===== config.mk =====
export PLATFORM = asap7
export DESIGN_NAME = text_line_sequencer
export DESIGN_NICKNAME = d
export VERILOG_FILES = /design/src/rtl/text_line_sequencer.sv
export SDC_FILE = /design/constraint.sdc
export NUM_CORES = 1
export LEC_CHECK = 0
export BUFFER_PORTS_ARGS = -buffer_cell BUFx2_ASAP7_75t_R
export CORE_MARGIN = 3
export CORE_UTILIZATION = 50
export CORNER = BC
export CTS_CLUSTER_DIAMETER = 20
export DETAILED_ROUTE_END_ITERATION = 8
export HOLD_SLACK_MARGIN = 6.0
export PLACE_DENSITY_LB_ADDON = 0.08
export SLEW_MARGIN = 5
export SYNTH_ARGS = -nofsm -noshare
export SYNTH_HDL_FRONTEND = slang
export SYNTH_SLANG_ARGS = --single-unit

===== constraint.sdc =====
# times in ps, capacitances in fF
create_clock -name i_clk -period 560 [get_ports i_clk]
set_clock_uncertainty 20 [all_clocks]
set_input_delay 0 -clock i_clk [delete_from_list [all_inputs] [get_ports i_clk]]
set_output_delay 0 -clock i_clk [all_outputs]
set_load 1 [all_outputs]

===== src/rtl/text_line_sequencer.sv =====
// text_line_sequencer
//   Walks one scanline of a text-mode display. For each character cell of the
//   requested text row it reads {char, fg, bg} from text RAM, then presents the
//   8 pixel columns of that cell to the blender and writes each blended pixel
//   into the scanline buffer.
//
// Ports
//   i_clk, i_rst_n          clock, asynchronous active-low reset
//   i_start, i_abort        line start pulse (IDLE only), abandon current line
//   i_text_row, i_cell_row  text row and pixel row within the cell
//   o_ram_req/o_ram_addr    text RAM read request and word address
//   i_ram_ack/i_ram_data    read completion and {char, fg, bg} data
//   o_char..o_bg_color      blender inputs; i_blend_color is its result
//   o_lb_we/addr/data       line buffer write port
//   o_busy, o_done          not-idle flag, end-of-line pulse
//
// Text RAM handshake: o_ram_req rises with a valid o_ram_addr and both stay
// stable until the cycle in which i_ram_ack is high; that cycle completes the
// transfer and is the only cycle in which i_ram_data is sampled. The address
// only moves while o_ram_req is low.
module text_line_sequencer #(
  parameter int COLS   = 80,
  parameter int RAM_AW = 13,
  parameter int LB_AW  = 10
) (
  input  logic              i_clk,
  input  logic              i_rst_n,
  input  logic              i_start,
  input  logic              i_abort,
  input  logic [5:0]        i_text_row,
  input  logic [3:0]        i_cell_row,
  output logic              o_ram_req,
  output logic [RAM_AW-1:0] o_ram_addr,
  input  logic              i_ram_ack,
  input  logic [31:0]       i_ram_data,
  output logic [7:0]        o_char,
  output logic [3:0]        o_row,
  output logic [2:0]        o_column,
  output logic [11:0]       o_fg_color,
  output logic [11:0]       o_bg_color,
  input  logic [11:0]       i_blend_color,
  output logic              o_lb_we,
  output logic [LB_AW-1:0]  o_lb_addr,
  output logic [11:0]       o_lb_data,
  output logic              o_busy,
  output logic              o_done
);

  localparam int CW = (COLS > 1) ? $clog2(COLS) : 1;
  localparam logic [CW-1:0] LAST_CELL = CW'(COLS - 1);

  typedef enum logic [1:0] {
    S_IDLE   = 2'd0,
    S_FETCH  = 2'd1,
    S_PIXELS = 2'd2,
    S_DONE   = 2'd3
  } state_e;

  state_e            state_q, state_d;
  logic [CW-1:0]     cell_q, cell_d;
  logic [2:0]        column_q, column_d;
  logic [3:0]        row_q, row_d;
  logic [7:0]        char_q, char_d;
  logic [11:0]       fg_q, fg_d;
  logic [11:0]       bg_q, bg_d;
  logic [RAM_AW-1:0] ram_addr_q, ram_addr_d;
  logic              lb_we_q, lb_we_d;
  logic [LB_AW-1:0]  lb_addr_q, lb_addr_d;
  logic [11:0]       lb_data_q, lb_data_d;
  logic              done_q, done_d;

  // Pixel index within the line is simply {cell, column} since cells are 8 wide.
  logic [CW+2:0]     pix_idx;
  assign pix_idx = {cell_q, column_q};

  always_ff @(posedge i_clk or negedge i_rst_n) begin
    if (!i_rst_n) begin
      state_q    <= S_IDLE;
      cell_q     <= '0;
      column_q   <= '0;
      row_q      <= '0;
      char_q     <= '0;
      fg_q       <= '0;
      bg_q       <= '0;
      ram_addr_q <= '0;
      lb_we_q    <= 1'b0;
      lb_addr_q  <= '0;
      lb_data_q  <= '0;
      done_q     <= 1'b0;
    end else begin
      state_q    <= state_d;
      cell_q     <= cell_d;
      column_q   <= column_d;
      row_q      <= row_d;
      char_q     <= char_d;
      fg_q       <= fg_d;
      bg_q       <= bg_d;
      ram_addr_q <= ram_addr_d;
      lb_we_q    <= lb_we_d;
      lb_addr_q  <= lb_addr_d;
      lb_data_q  <= lb_data_d;
      done_q     <= done_d;
    end
  end

  always_comb begin
    state_d    = state_q;
    cell_d     = cell_q;
    column_d   = column_q;
    row_d      = row_q;
    char_d     = char_q;
    fg_d       = fg_q;
    bg_d       = bg_q;
    ram_addr_d = ram_addr_q;
    lb_we_d    = 1'b0;
    lb_addr_d  = lb_addr_q;
    lb_data_d  = lb_data_q;
    done_d     = 1'b0;

    // Abort overrides everything, including a same-cycle ack or start, so
    // nothing is latched and no write or done pulse is issued.
    if (i_abort) begin
      state_d = S_IDLE;
    end else begin
      case (state_q)
        S_IDLE: begin
          if (i_start) begin
            row_d      = i_cell_row;
            cell_d     = '0;
            ram_addr_d = RAM_AW'(int'(i_text_row) * COLS);
            state_d    = S_FETCH;
          end
        end
        S_FETCH: begin
          if (i_ram_ack) begin
            char_d   = i_ram_data[31:24];
            fg_d     = i_ram_data[23:12];
            bg_d     = i_ram_data[11:0];
            column_d = 3'd0;
            state_d  = S_PIXELS;
          end
        end
        S_PIXELS: begin
          lb_we_d   = 1'b1;
          lb_addr_d = LB_AW'(pix_idx);
          // Rows 12..15 lie outside the glyph: show plain background.
          lb_data_d = (row_q >= 4'd12) ? bg_q : i_blend_color;
          column_d  = column_q + 3'd1;
          if (column_q == 3'd7) begin
            if (cell_q == LAST_CELL) begin
              state_d = S_DONE;
            end else begin
              cell_d     = cell_q + CW'(1);
              ram_addr_d = ram_addr_q + RAM_AW'(1);
              state_d    = S_FETCH;
            end
          end
        end
        S_DONE: begin
          // o_done is registered so it lands the cycle after the last write.
          done_d  = 1'b1;
          state_d = S_IDLE;
        end
        default: state_d = S_IDLE;
      endcase
    end
  end

  assign o_ram_req  = (state_q == S_FETCH);
  assign o_ram_addr = ram_addr_q;
  assign o_char     = char_q;
  assign o_row      = row_q;
  assign o_column   = column_q;
  assign o_fg_color = fg_q;
  assign o_bg_color = bg_q;
  assign o_lb_we    = lb_we_q;
  assign o_lb_addr  = lb_addr_q;
  assign o_lb_data  = lb_data_q;
  assign o_busy     = (state_q != S_IDLE);
  assign o_done     = done_q;

endmodule


# After elaboration in Yosys (flattened, before gate mapping)
# Index checks and enable logic that the tools add are counted.
# totals
output_inout_bits	78
reg_bits	85
memories	0
ram_bits	0
romBits	0
wordCells	61
latch_bits	0
# classes
n_reduce_logical	10
mux	21
n_eq_ne	12
addsub	3
shifts	0
multipliers	1
bitwise	1
n_div	0
order_cmp	1
# ops
op	n
$mux W13	3
$pmux W13 S2	1
$mux W7	3
$pmux W7 S2	1
$add A13 B1 Y13 const B	1
$mux W12	1
$reduce_and A3 Y1	4
$mux W2	5
$mul A6 B3 Y9 const B	1
$pmux W2 S4	1
$add A7 B1 Y7 const B	1
$eq A7 B7 Y1 const B	1
$ne A2 B2 Y1 const B	3
$ne A3 B3 Y1 const B	2
$pmux W3 S2	1
$reduce_bool A2 Y1	3
$reduce_and A5 Y1	1
$eq A2 B2 Y1 const B	2
$ge A4 B4 Y1 const B	1
$mux W1	4
$add A3 B1 Y3 const B	1
$eq A3 B3 Y1 const B	1
$mux W3	1
$ne A3 B2 Y1 const B	1
5 further kinds	5

# Logic depth before layout (Yosys ltp)
# Gate-level depths: netlist of run 1.
# depth
word_depth	5
depth_mapped	9

# Worst setup path after synthesis of run 1
# Ideal clock, no wire load.
# synth_timing
path_type	register to register
from	reg column_q[0], in the netlist o_column[0]
to	reg cell_q[3]
synth_period_minus_slack_ps	223.5
setup_time_ps	14.9
arrival_ps	188.6
required_ps	525.1
setup_slack_ps	336.5
path_buffers	0
stages_incl_launch_ff	6
cell_sequence	DFFASRHQNx1 > NOR2x1 > AOI211x1 > AOI211x1 > AND5x1 > AO221x1
# synth_between
elab_chain_cells	3
# synth_rtl
element	line	rtl
from (decl)	61	logic [2:0] column_q, column_d;
from (signal assigned)	93	column_q <= column_d;
$eq A3 B3 Y1	149	if (column_q == 3'd7) begin
$ne A2 B2 Y1 (no line)	n/a	
$reduce_and A5 Y1 (no line)	n/a	
to (signal assigned)	92	cell_q <= cell_d;
to (decl)	60	logic [CW-1:0] cell_q, cell_d;
# No other way between the ends.
# A chain may end at the register's enable or synchronous reset.

# Final worst setup path of run 1
# layout_timing
from	reg state_q[0]
to	reg column_q[2], in the netlist o_column[2]
# layout_between
elab_chain_cells	3
# layout_rtl
element	line	rtl
from (decl)	59	state_e state_q, state_d;
from (signal assigned)	91	state_q <= state_d;
$eq A2 B1 Y1 or $eq A2 B2 Y1 (tied branches)	125	case (state_q)
$ne A2 B1 Y1 (no line) or $reduce_bool A2 Y1 (tied branches)	n/a	
$reduce_and A3 Y1 (no line)	n/a	
# Parallel ways exist; a longest one is shown, timed or not.

==> impl_metrics.tcl, run 1 <==
set metrics [dict create \
    cts.reportedPaths.clkPinSlew_ps 20 \
    drv_slew 0 \
    status "finished clean" \
    power_density_nw_per_um2 10710 \
    drive_above_1_share 0.5339 \
    cp_slowest_cell "DFFASRHQNx1" \
    cts.sinks 85 \
    die_y_um 17.43 \
    synth_area_um2 65.35 \
    netlist.area_leader.share 0.4931 \
    grt_pass1_wl_um 2713 \
    max-cap-violations 0 \
    worst_skew_pair.late_latency_ps 49 \
    cpPeakStageDelay_ps 72 \
    wl_per_cell_um 2.168 \
    via_per_inst 6.151 \
    htree_levels 3 \
    postLayoutCoreUtil 0.8315 \
    seq_area_frac_synth 0.4931 \
    grt_max_degree 63 \
    tns_ps 0 \
    ys_ff_latch 85 \
    portBuffers 136 \
    cts_buffers 9 \
    instances_no_fill 1086 \
    fp.coreArea_um2 126.1 \
    drtPass1Iterations 4 \
    min_path_type "primary input to asynchronous set/reset pin" \
    final_cell_mix "BUFx2, INVx1, DFFASRHQNx1, TIEHIx1, AO21x1" \
    cp.buffers_inverters 3 \
    worst_slew_pin_slew_ps 169.7 \
    n_antenna_cell 0 \
    hpwl_um 1258 \
    cp-start-kind "flip-flop" \
    ys_types 38 \
    gp_congestion 0.5496 \
    synth_top_flop_cell "DFFASRHQNx1" \
    rsz0062_at_grt "false" \
    crit_arrival_ps 370 \
    die_area_um2 303.9 \
    slew_headroom 0.4696 \
    dp.cells 751 \
    hold_viol 0 \
    num_rows 41 \
    dr_wl_m3_um 1208 \
    worstPathCellList "INVx1 > OR3x1 > INVx1 > BUFx3 > OR2x2 > AND4x1 > AO21x1" \
    clockBufferDepth 2 \
    cts-root-buf "BUFx4" \
    drt_first_iter_violations 214 \
    grt_pass1_vias 5352 \
    wl_m2_um 632 \
    final_common_cell "BUFx2" \
    async_flop_share 1.000 \
    area_growth_pct 60.49 \
    die_w_um 17.43 \
    cts_setup_buffers 0 \
    power_w 0.001123 \
    path_common_cell "INVx1" \
    fmax_ghz 2.826 \
    synthCells 472 \
    setup_viol 0 \
    dr_wl_m4_um 315 \
    criticalPathCategory "flip-flop to flip-flop" \
    synthTopCellsByArea "DFFASRHQNx1, AO21x1, INVx1" \
    period_share 0.6319 \
    nNetsFinal 1059 \
    whs_ps 6.465 \
    max-vdd-ir-drop_v 0.004203 \
    post-route-min-period_ps 353.9 \
    vias 6680 \
    cp_max_fo 23 \
    cp-end-kind "flip-flop" \
    cp.required_ps 576 \
    drc 0 \
    yosysTopAreaCell "DFFASRHQNx1" \
    drt-total-wl_um 2354 \
    syn_area_per_cell_um2 0.1384 \
    synth_warnings 1 \
    power_leakage_nw 52.30 \
    ant_nets 0 \
    io_pins 137 \
    start_util 0.5181 \
    grt_overflow 0 \
    cp_top_family "buffers and inverters" \
    tritoncts "done" \
    grt_use_total 0.07045 \
]
==> sequential cells by signal, indices dropped and copies added, names as in the netlist <==
name / flops
o_lb_we: 1
state_q: 2
o_done: 1
o_row: 4
o_bg_color: 12
o_char: 8
o_fg_color: 12
cell_q: 7
o_column: 3
o_ram_addr: 13
o_lb_addr: 10
o_lb_data: 12
==> cell usage after synthesis (9+ instances only) <==
cell type / n
NAND2x1: 27
AOI21x1: 13
NOR2x1: 41
OA211x2: 15
AND2x2: 11
OR2x2: 9
OR3x1: 15
OA21x2: 11
INVx1: 95
DFFASRHQNx1: 85
BUFx2: 23
AO21x1: 61
==> cell type report <==
class                           instances  area, µm²
Inverter                               96      4.214
Sequential cell                        85      32.22
Timing Repair Buffer                  458      33.43
Tie cell                               85      3.718
Clock buffer                           13      1.735
Fill cell                             542      21.26
Clock inverter                          3     0.2770
Multi-Input combinational cell        264      26.89
Tap cell                               82      2.391
==> repair_timing <==
action / CTS / global route
hold buffers: 157 / 162
hold endpoints to repair: 110 / 56
endpoints found under the setup margin: 0 / 0
resized for setup: 0 / 0
==> per-stage QoR <==
stage	area [µm²]	setup WS, ps
after CTS	93.06	207.9
after detailed placement	79.61	210.3
after global placement	79.61	216.3
final	104.9	206.1
after global routing	104.9	190.7
after floorplan	69.02	336.5
==> per-layer routing <==
| metal | vias up | part of all wire | GRT usage |
|---|---|---|---|
| M1 | 2488 | - | - |
| M2 | 3511 | 0.27 | 0.1277 |
| M3 | 555 | 0.51 | 0.1355 |
| M4 | 122 | 0.13 | 0.04785 |
| M5 | 2 | 0.082 | 0.03705 |
| M6 | 2 | 0 | 0 |
| M7 | - | 0.0017 | 0 |
==> path summary, 6_finish.rpt <==
kind / from / to / slack (ps) / cells past startpoint
min in group i_clk: i_text_row[0] / o_ram_addr[4] / 8 / 7
setup reg to reg: state_q[0] / o_column[2] / 206 / 7
max in group asynchronous: i_rst_n / state_q[0] / 469 / 6
setup / recovery: state_q[0] / o_column[2] / 206 / 7
hold reg to reg: o_ram_addr[6] / o_ram_addr[6] / 21 / 1
hold / removal: i_rst_n / cell_q[1] / 6 / 6
==> worst min-delay path, cell delays in order <==
cell   delay (ps)
BUFx2          10
BUFx2          11
BUFx2          11
BUFx2          11
BUFx2          13
BUFx3          49
==> report_power, final <==
| part | internal, W | switching [W] |
|---|---|---|
| combinational | 0.000297 | 0.000230 |
| clock | 0.0000821 | 0.0000868 |
| sequential | 0.000342 | 0.0000843 |
| total | 0.000721 | 0.000401 |
==> logic make-up after synthesis <==
| logic type | after synthesis | synth area share |
|---|---|---|
| xor+xnor | 7 | 0.01718 |
| fa+ha+maj | 2 | 0.005132 |
| compound gates | 131 | 0.2187 |
| buf+inv | 122 | 0.09505 |
| other cells | 1 | 0.0006693 |
| flops | 85 | 0.4931 |
| simple gates | 124 | 0.1702 |
Note: power is estimated with default switching activity, not from simulation.
==> inputs of run 2 (changes only) <==
ABC_AREA = 1   (was unset)
CORE_UTILIZATION = 49   (was 50)
clock period = 300 ps   (was 560 ps; I/O delays follow)
==> run 2 against run 1 <==
  * Critical path depth is 3 higher
  * Sequential power is 76% higher
  * Final area is 4.4% higher
  * Power is 78% higher
  * Largest cell class unchanged
==> impl_metrics.tcl, run 2 <==
set metrics [dict create \
    worst_slew_pin_slew_ps 161.7 \
    nNetsFinal 1104 \
    tns_ps 0 \
    yosysTopAreaCell "DFFASRHQNx1" \
    grt_use_total 0.06882 \
    criticalPathCategory "flip-flop to flip-flop" \
    n_antenna_cell 0 \
    ys_ff_latch 85 \
    cts.sinks 85 \
    intPower_w 0.001279 \
    wl_m2_um 670 \
    final_area_um2 109.5 \
    synth_fa_ha_area_frac 0.003030 \
    grt_overflow 0 \
    max-cap-violations 0 \
    worstPathCellList "INVx3 > NOR2x2 > OAI21x1 > NAND2x2 > NOR2x2 > INVx3 > AOI22x1 > BUFx2 > OAI21x1 > BUFx2" \
    ctsResizeCount 0 \
    cp-end-kind "flip-flop" \
    grt_pass1_wl_um 2765 \
    min_path_type "primary input to flip-flop" \
    hp-start "i_start" \
    clkPwrFrac 0.141 \
    final_cell_mix "BUFx2, INVx1, DFFASRHQNx1, TIEHIx1, NAND2x1" \
    wl_per_cell_um 2.121 \
    portBuffers 136 \
    dp_slack_ps 38.39 \
    cp_top_family "buffers and inverters" \
    cp_slowest_cell "DFFASRHQNx1" \
    cts_setup_buffers 0 \
    cp-start-kind "flip-flop" \
    cpPeakStageDelay_ps 56 \
    cp_max_fo 13 \
    drt-total-wl_um 2403 \
    gp_congestion 0.5538 \
    num_rows 42 \
    synthTopCellsByArea "DFFASRHQNx1, NAND2x1, INVx1" \
    die_w_um 17.73 \
    drive_above_1_share 0.5520 \
    power_w 0.002003 \
    dr_wl_m3_um 1223 \
    power_density_nw_per_um2 18290 \
    min_to "cell_q[5]" \
    pwr-share-comb 0.483 \
    rsz0062_at_grt "false" \
    grt_pass1_vias 5372 \
    cts_buffers 9 \
    via_per_inst 6.114 \
    final_common_cell "BUFx2" \
    period_share 0.9258 \
    die_y_um 17.73 \
    holdPathStages 7 \
    clockBufferDepth 2 \
    ctsHoldBuffers 162 \
    synth_common_cells "INVx1, DFFASRHQNx1, NAND2x1" \
    htree_levels 3 \
    drc 0 \
    start_util 0.5094 \
    place_area_um2 82.79 \
    area_growth_pct 62.50 \
    hpwl_um 1293 \
    reg2reg_slack_ps 22 \
    netlist.area_leader.share 0.4783 \
    tritoncts "done" \
    p_seq_frac 0.376 \
    synth_top_flop_cell "DFFASRHQNx1" \
    swShare 0.3610 \
    drtPass1Iterations 4 \
    fmax_ghz 3.601 \
    max-vdd-ir-drop_v 0.007786 \
    synth_warnings 1 \
    largest_register_ffs 13 \
    die_area_um2 314.2 \
    slew_headroom 0.4947 \
    yosysMostFrequentCell "INVx1" \
    synth_comb_area_leader "compound AO/OA/AOI/OAI gates" \
    syn_area_per_cell_um2 0.1401 \
    io_pins 137 \
    async_flop_share 1.000 \
    post-route-min-period_ps 277.7 \
    cp.buffers_inverters 4 \
    cp.required_ps 317 \
    synth_area_um2 67.37 \
    ys_types 30 \
    setup_viol 0 \
    cts.reportedPaths.clkPinSlew_ps 20 \
    hold_viol 0 \
    vias 6927 \
    synthXorXnorAreaFrac 0.04047 \
    grt_max_degree 54 \
    power_leakage_nw 56.27 \
    cts-root-buf "BUFx4" \
    drt_first_iter_violations 185 \
    fp.coreArea_um2 132.3 \
    crit_arrival_ps 294 \
    ant_nets 0 \
    r2r-end "o_ram_addr[5]" \
    r2r-start "state_q[0]" \
    worst_slack_ps 22.27 \
    worst_skew_pair.late_latency_ps 48 \
    dr_wl_m4_um 342 \
    switchingPower_w 0.0007230 \
    synthCells 481 \
    synthSimpleGateAreaFrac 0.1919 \
    seq_area_frac_synth 0.4783 \
    rr_worst_depth 10 \
    synth_compound_area_frac 0.1963 \
    drv_slew 0 \
    status "finished clean" \
    whs_ps 3.706 \
]
run 2: through the flow:
| stage | utilization | instances |
|---|---|---|
| 3_5_place_dp | 0.6259 | 775 |
| 3_3_place_gp | 0.6259 | 775 |
| 4_1_cts | 0.7285 | 953 |
| 5_1_grt | 0.8277 | 1133 |
| 6_report | 0.8277 | 1133 |
| 2_1_floorplan | - | 565 |
run 2: worst register-to-register path, stage delays in order, from the launching register on:
cell and delay [ps]:
DFFASRHQNx1 56, INVx3 14, NOR2x2 24, OAI21x1 24
NAND2x2 18, NOR2x2 29, INVx3 29, AOI22x1 12
BUFx2 18, OAI21x1 6, BUFx2 16
run 2: worst max-delay path by stage:
stage               startpoint            end  slack (ps)  cells past startpoint
floorplan           state_q[0]  o_ram_addr[2]          66                      8
global placement    state_q[0]  o_ram_addr[2]          42                      8
detailed placement  state_q[0]  o_ram_addr[2]          38                      8
CTS                 state_q[0]  o_ram_addr[2]          35                      8
global route        state_q[0]  o_ram_addr[5]          13                     10
finish              state_q[0]  o_ram_addr[5]          22                     10
run 2: kinds of logic (layout without fill, tap and decap cells):
kind of cell | after synthesis | after routing
simple gates | 137 | 137
other cells | 1 | 85
compound gates | 121 | 121
fa+ha+maj | 1 | 1
flops | 85 | 85
xor+xnor | 17 | 17
buf+inv | 119 | 603
run 2: cell type report:
cell class,instances,area (µm²)
Multi-Input combinational cell,276,29.22
Tie cell,85,3.718
Clock inverter,2,0.1750
Timing Repair Buffer,486,35.60
Fill cell,506,22.79
Sequential cell,85,32.22
Clock buffer,14,1.589
Tap cell,84,2.449
Inverter,101,4.505
run 2: per-layer routing:
metal / GRT usage / up-vias
M3: 0.1307 / 613
M5: 0.03689 / 4
M2: 0.1251 / 3640
M6: 0 / 0
M7: 0 / -
M1: - / 2527
M4: 0.04753 / 143
run 2: power by group through the flow:
stage	logic, W	clock network (W)	registers (W)
2_1_floorplan	0.000469	0	0.000734
3_3_place_gp	0.000713	0	0.000747
3_5_place_dp	0.000720	0	0.000749
4_1_cts	0.000872	0.000277	0.000739
5_1_grt	0.00101	0.000293	0.000758
6_report	0.000967	0.000283	0.000752
==> inputs of run 3 (changes only) <==
ABC_AREA = unset   (was 1)
PLACE_DENSITY = 0.79   (was unset)
PLACE_DENSITY_LB_ADDON = unset   (was 0.08)
==> run 3 against run 2 <==
  * Count of clock-buffer cells in the layout is 2 lower
  * Sequential share of layout area is 1.3 points higher
  * Die area is 2.0% lower
  * Clock power is 4% lower
  * Power is 2.8% higher
==> impl_metrics.tcl, run 3 (synthesized netlist as in run 1, its figures left out) <==
set metrics [dict create \
    nNetsFinal 1060 \
    cp-end-kind "flip-flop" \
    gp_congestion 0.5237 \
    rsz0062_at_grt "false" \
    cts.reportedPaths.clkPinSlew_ps 20 \
    drtPass1Iterations 4 \
    ant_nets 0 \
    ctsHoldBuffers 155 \
    drive_above_1_share 0.5339 \
    dr_wl_m4_um 326 \
    portBuffers 136 \
    hold_viol 0 \
    cts.sinks 85 \
    io_pins 137 \
    cp-start-kind "flip-flop" \
    fp.coreArea_um2 127.3 \
    start_util 0.5132 \
    swShare 0.3623 \
    worst_slew_pin_slew_ps 139.5 \
    max-vdd-ir-drop_v 0.006933 \
    cts_buffers 9 \
    tritoncts "done" \
    cp.required_ps 318 \
    slew_headroom 0.5640 \
    power_density_nw_per_um2 19640 \
    largest_register_ffs 13 \
    crit_arrival_ps 286 \
    num_rows 41 \
    intPower_w 0.001313 \
    hpwl_um 1282 \
    grt_pass1_wl_um 2705 \
    die_area_um2 307.9 \
    pwr-share-comb 0.481 \
    max-cap-violations 0 \
    worst_skew_pair.late_latency_ps 48 \
    drt-total-wl_um 2306 \
    htree_levels 3 \
    period_share 0.8942 \
    worstPathCellList "INVx2 > AND2x2 > NOR2x1 > INVx1 > AO31x2 > BUFx2" \
    postLayoutCoreUtil 0.8233 \
    via_per_inst 6.241 \
    grt_pass1_vias 5335 \
    reg2reg_slack_ps 32 \
    cp_top_family "simple AND/OR/NAND/NOR gates" \
    rr_worst_depth 6 \
    final_common_cell "BUFx2" \
    drv_slew 0 \
    status "finished clean" \
    cp_max_fo 23 \
    drt_first_iter_violations 206 \
    drc 0 \
    die_w_um 17.55 \
    tns_ps 0 \
    switchingPower_w 0.0007461 \
    fmax_ghz 3.728 \
    post-route-min-period_ps 268.3 \
    wl_m2_um 572 \
    grt_max_degree 86 \
    vias 6778 \
    n_antenna_cell 0 \
    min_path_type "primary input to flip-flop" \
    setup_viol 0 \
    die_y_um 17.55 \
    wl_per_cell_um 2.123 \
    cpPeakStageDelay_ps 70 \
    cp_slowest_cell "DFFASRHQNx1" \
    final_cell_mix "BUFx2, INVx1, DFFASRHQNx1, TIEHIx1, AO21x1" \
    clkPwrFrac 0.133 \
    holdPathStages 7 \
    cts_setup_buffers 0 \
    r2r-start "state_q[1]" \
    area_growth_pct 60.42 \
    power_leakage_nw 52.40 \
    p_seq_frac 0.387 \
    r2r-end "o_ram_addr[4]" \
    dr_wl_m3_um 1221 \
    clockBufferDepth 2 \
    cp.buffers_inverters 3 \
    criticalPathCategory "flip-flop to flip-flop" \
    grt_overflow 0 \
    hp-start "i_text_row[5]" \
    cts-root-buf "BUFx4" \
    grt_use_total 0.06947 \
    min_to "o_ram_addr[11]" \
]
[run 3: changes by cell type in the layout (fill, tap and decap cells not counted), sizes merged, moves of 6 or more]
cell,delta
OA211,+14
OR3,+15
XOR2,-11
AO21,+26
NAND2,-34
NOR2,-8
OA21,-26
AND4,+6
OAI22,-13
NAND3,-6
AND2,+6
BUF,-29
[run 3: final cells by class]
| class | count | area [µm²] |
|---|---|---|
| clock inverters | 3 | 0.2333 |
| well taps | 82 | 2.391 |
| clock buffers | 12 | 1.400 |
| tie cells | 85 | 3.718 |
| repair buffers | 459 | 33.77 |
| flip-flops and latches | 85 | 32.22 |
| fillers | 505 | 22.50 |
| inverters | 96 | 4.214 |
| multi-input cells | 264 | 26.89 |
[run 3: layer usage]
layer,vias up,global-route usage
M1,2489,-
M2,3528,0.1238
M3,632,0.1422
M4,127,0.04071
M5,2,0.03441
M6,0,0
M7,-,0
[run 3: worst max-delay path by stage]
stage	from	end	slack, ps	cells past startpoint
floorplan	o_column[0]	cell_q[3]	77	5
global placement	state_q[1]	cell_q[6]	64	5
detailed placement	state_q[1]	o_ram_addr[3]	57	5
CTS	state_q[1]	o_ram_addr[4]	45	6
global route	state_q[1]	o_ram_addr[4]	27	6
finish	state_q[1]	o_ram_addr[4]	32	6
[run 3: worst min-delay path, cell delays in order]
cell and delay, ps:
BUFx2 11, BUFx2 17, BUFx2 17, INVx1 9, OAI22x1 6, AO22x1 13, AO22x1 14
[run 3: metrics by stage]
| step | instance area, µm² | setup slack (ps) | instances | hold WS (ps) | total power [W] |
|---|---|---|---|---|---|
| after floorplan | 69.02 | 76.50 | 556 | -36.90 | 0.001243 |
| after global placement | 79.99 | 63.51 | 754 | -5.144 | 0.001523 |
| after detailed placement | 79.99 | 57.22 | 754 | -4.928 | 0.001536 |
| after CTS | 93.02 | 44.60 | 924 | -42.02 | 0.001938 |
| after global routing | 104.8 | 27.21 | 1086 | 7.192 | 0.002122 |
| final | 104.8 | 31.75 | 1086 | 7.330 | 0.002059 |
[run 3: power by group through the flow]
stage	Sequential [W]	Combinational (W)	Clock (W)
after floorplan	0.000770	0.000473	0
after global placement	0.000791	0.000732	0
after detailed placement	0.000795	0.000741	0
after CTS	0.000784	0.000889	0.000265
after global routing	0.000803	0.00104	0.000283
final	0.000796	0.000990	0.000273
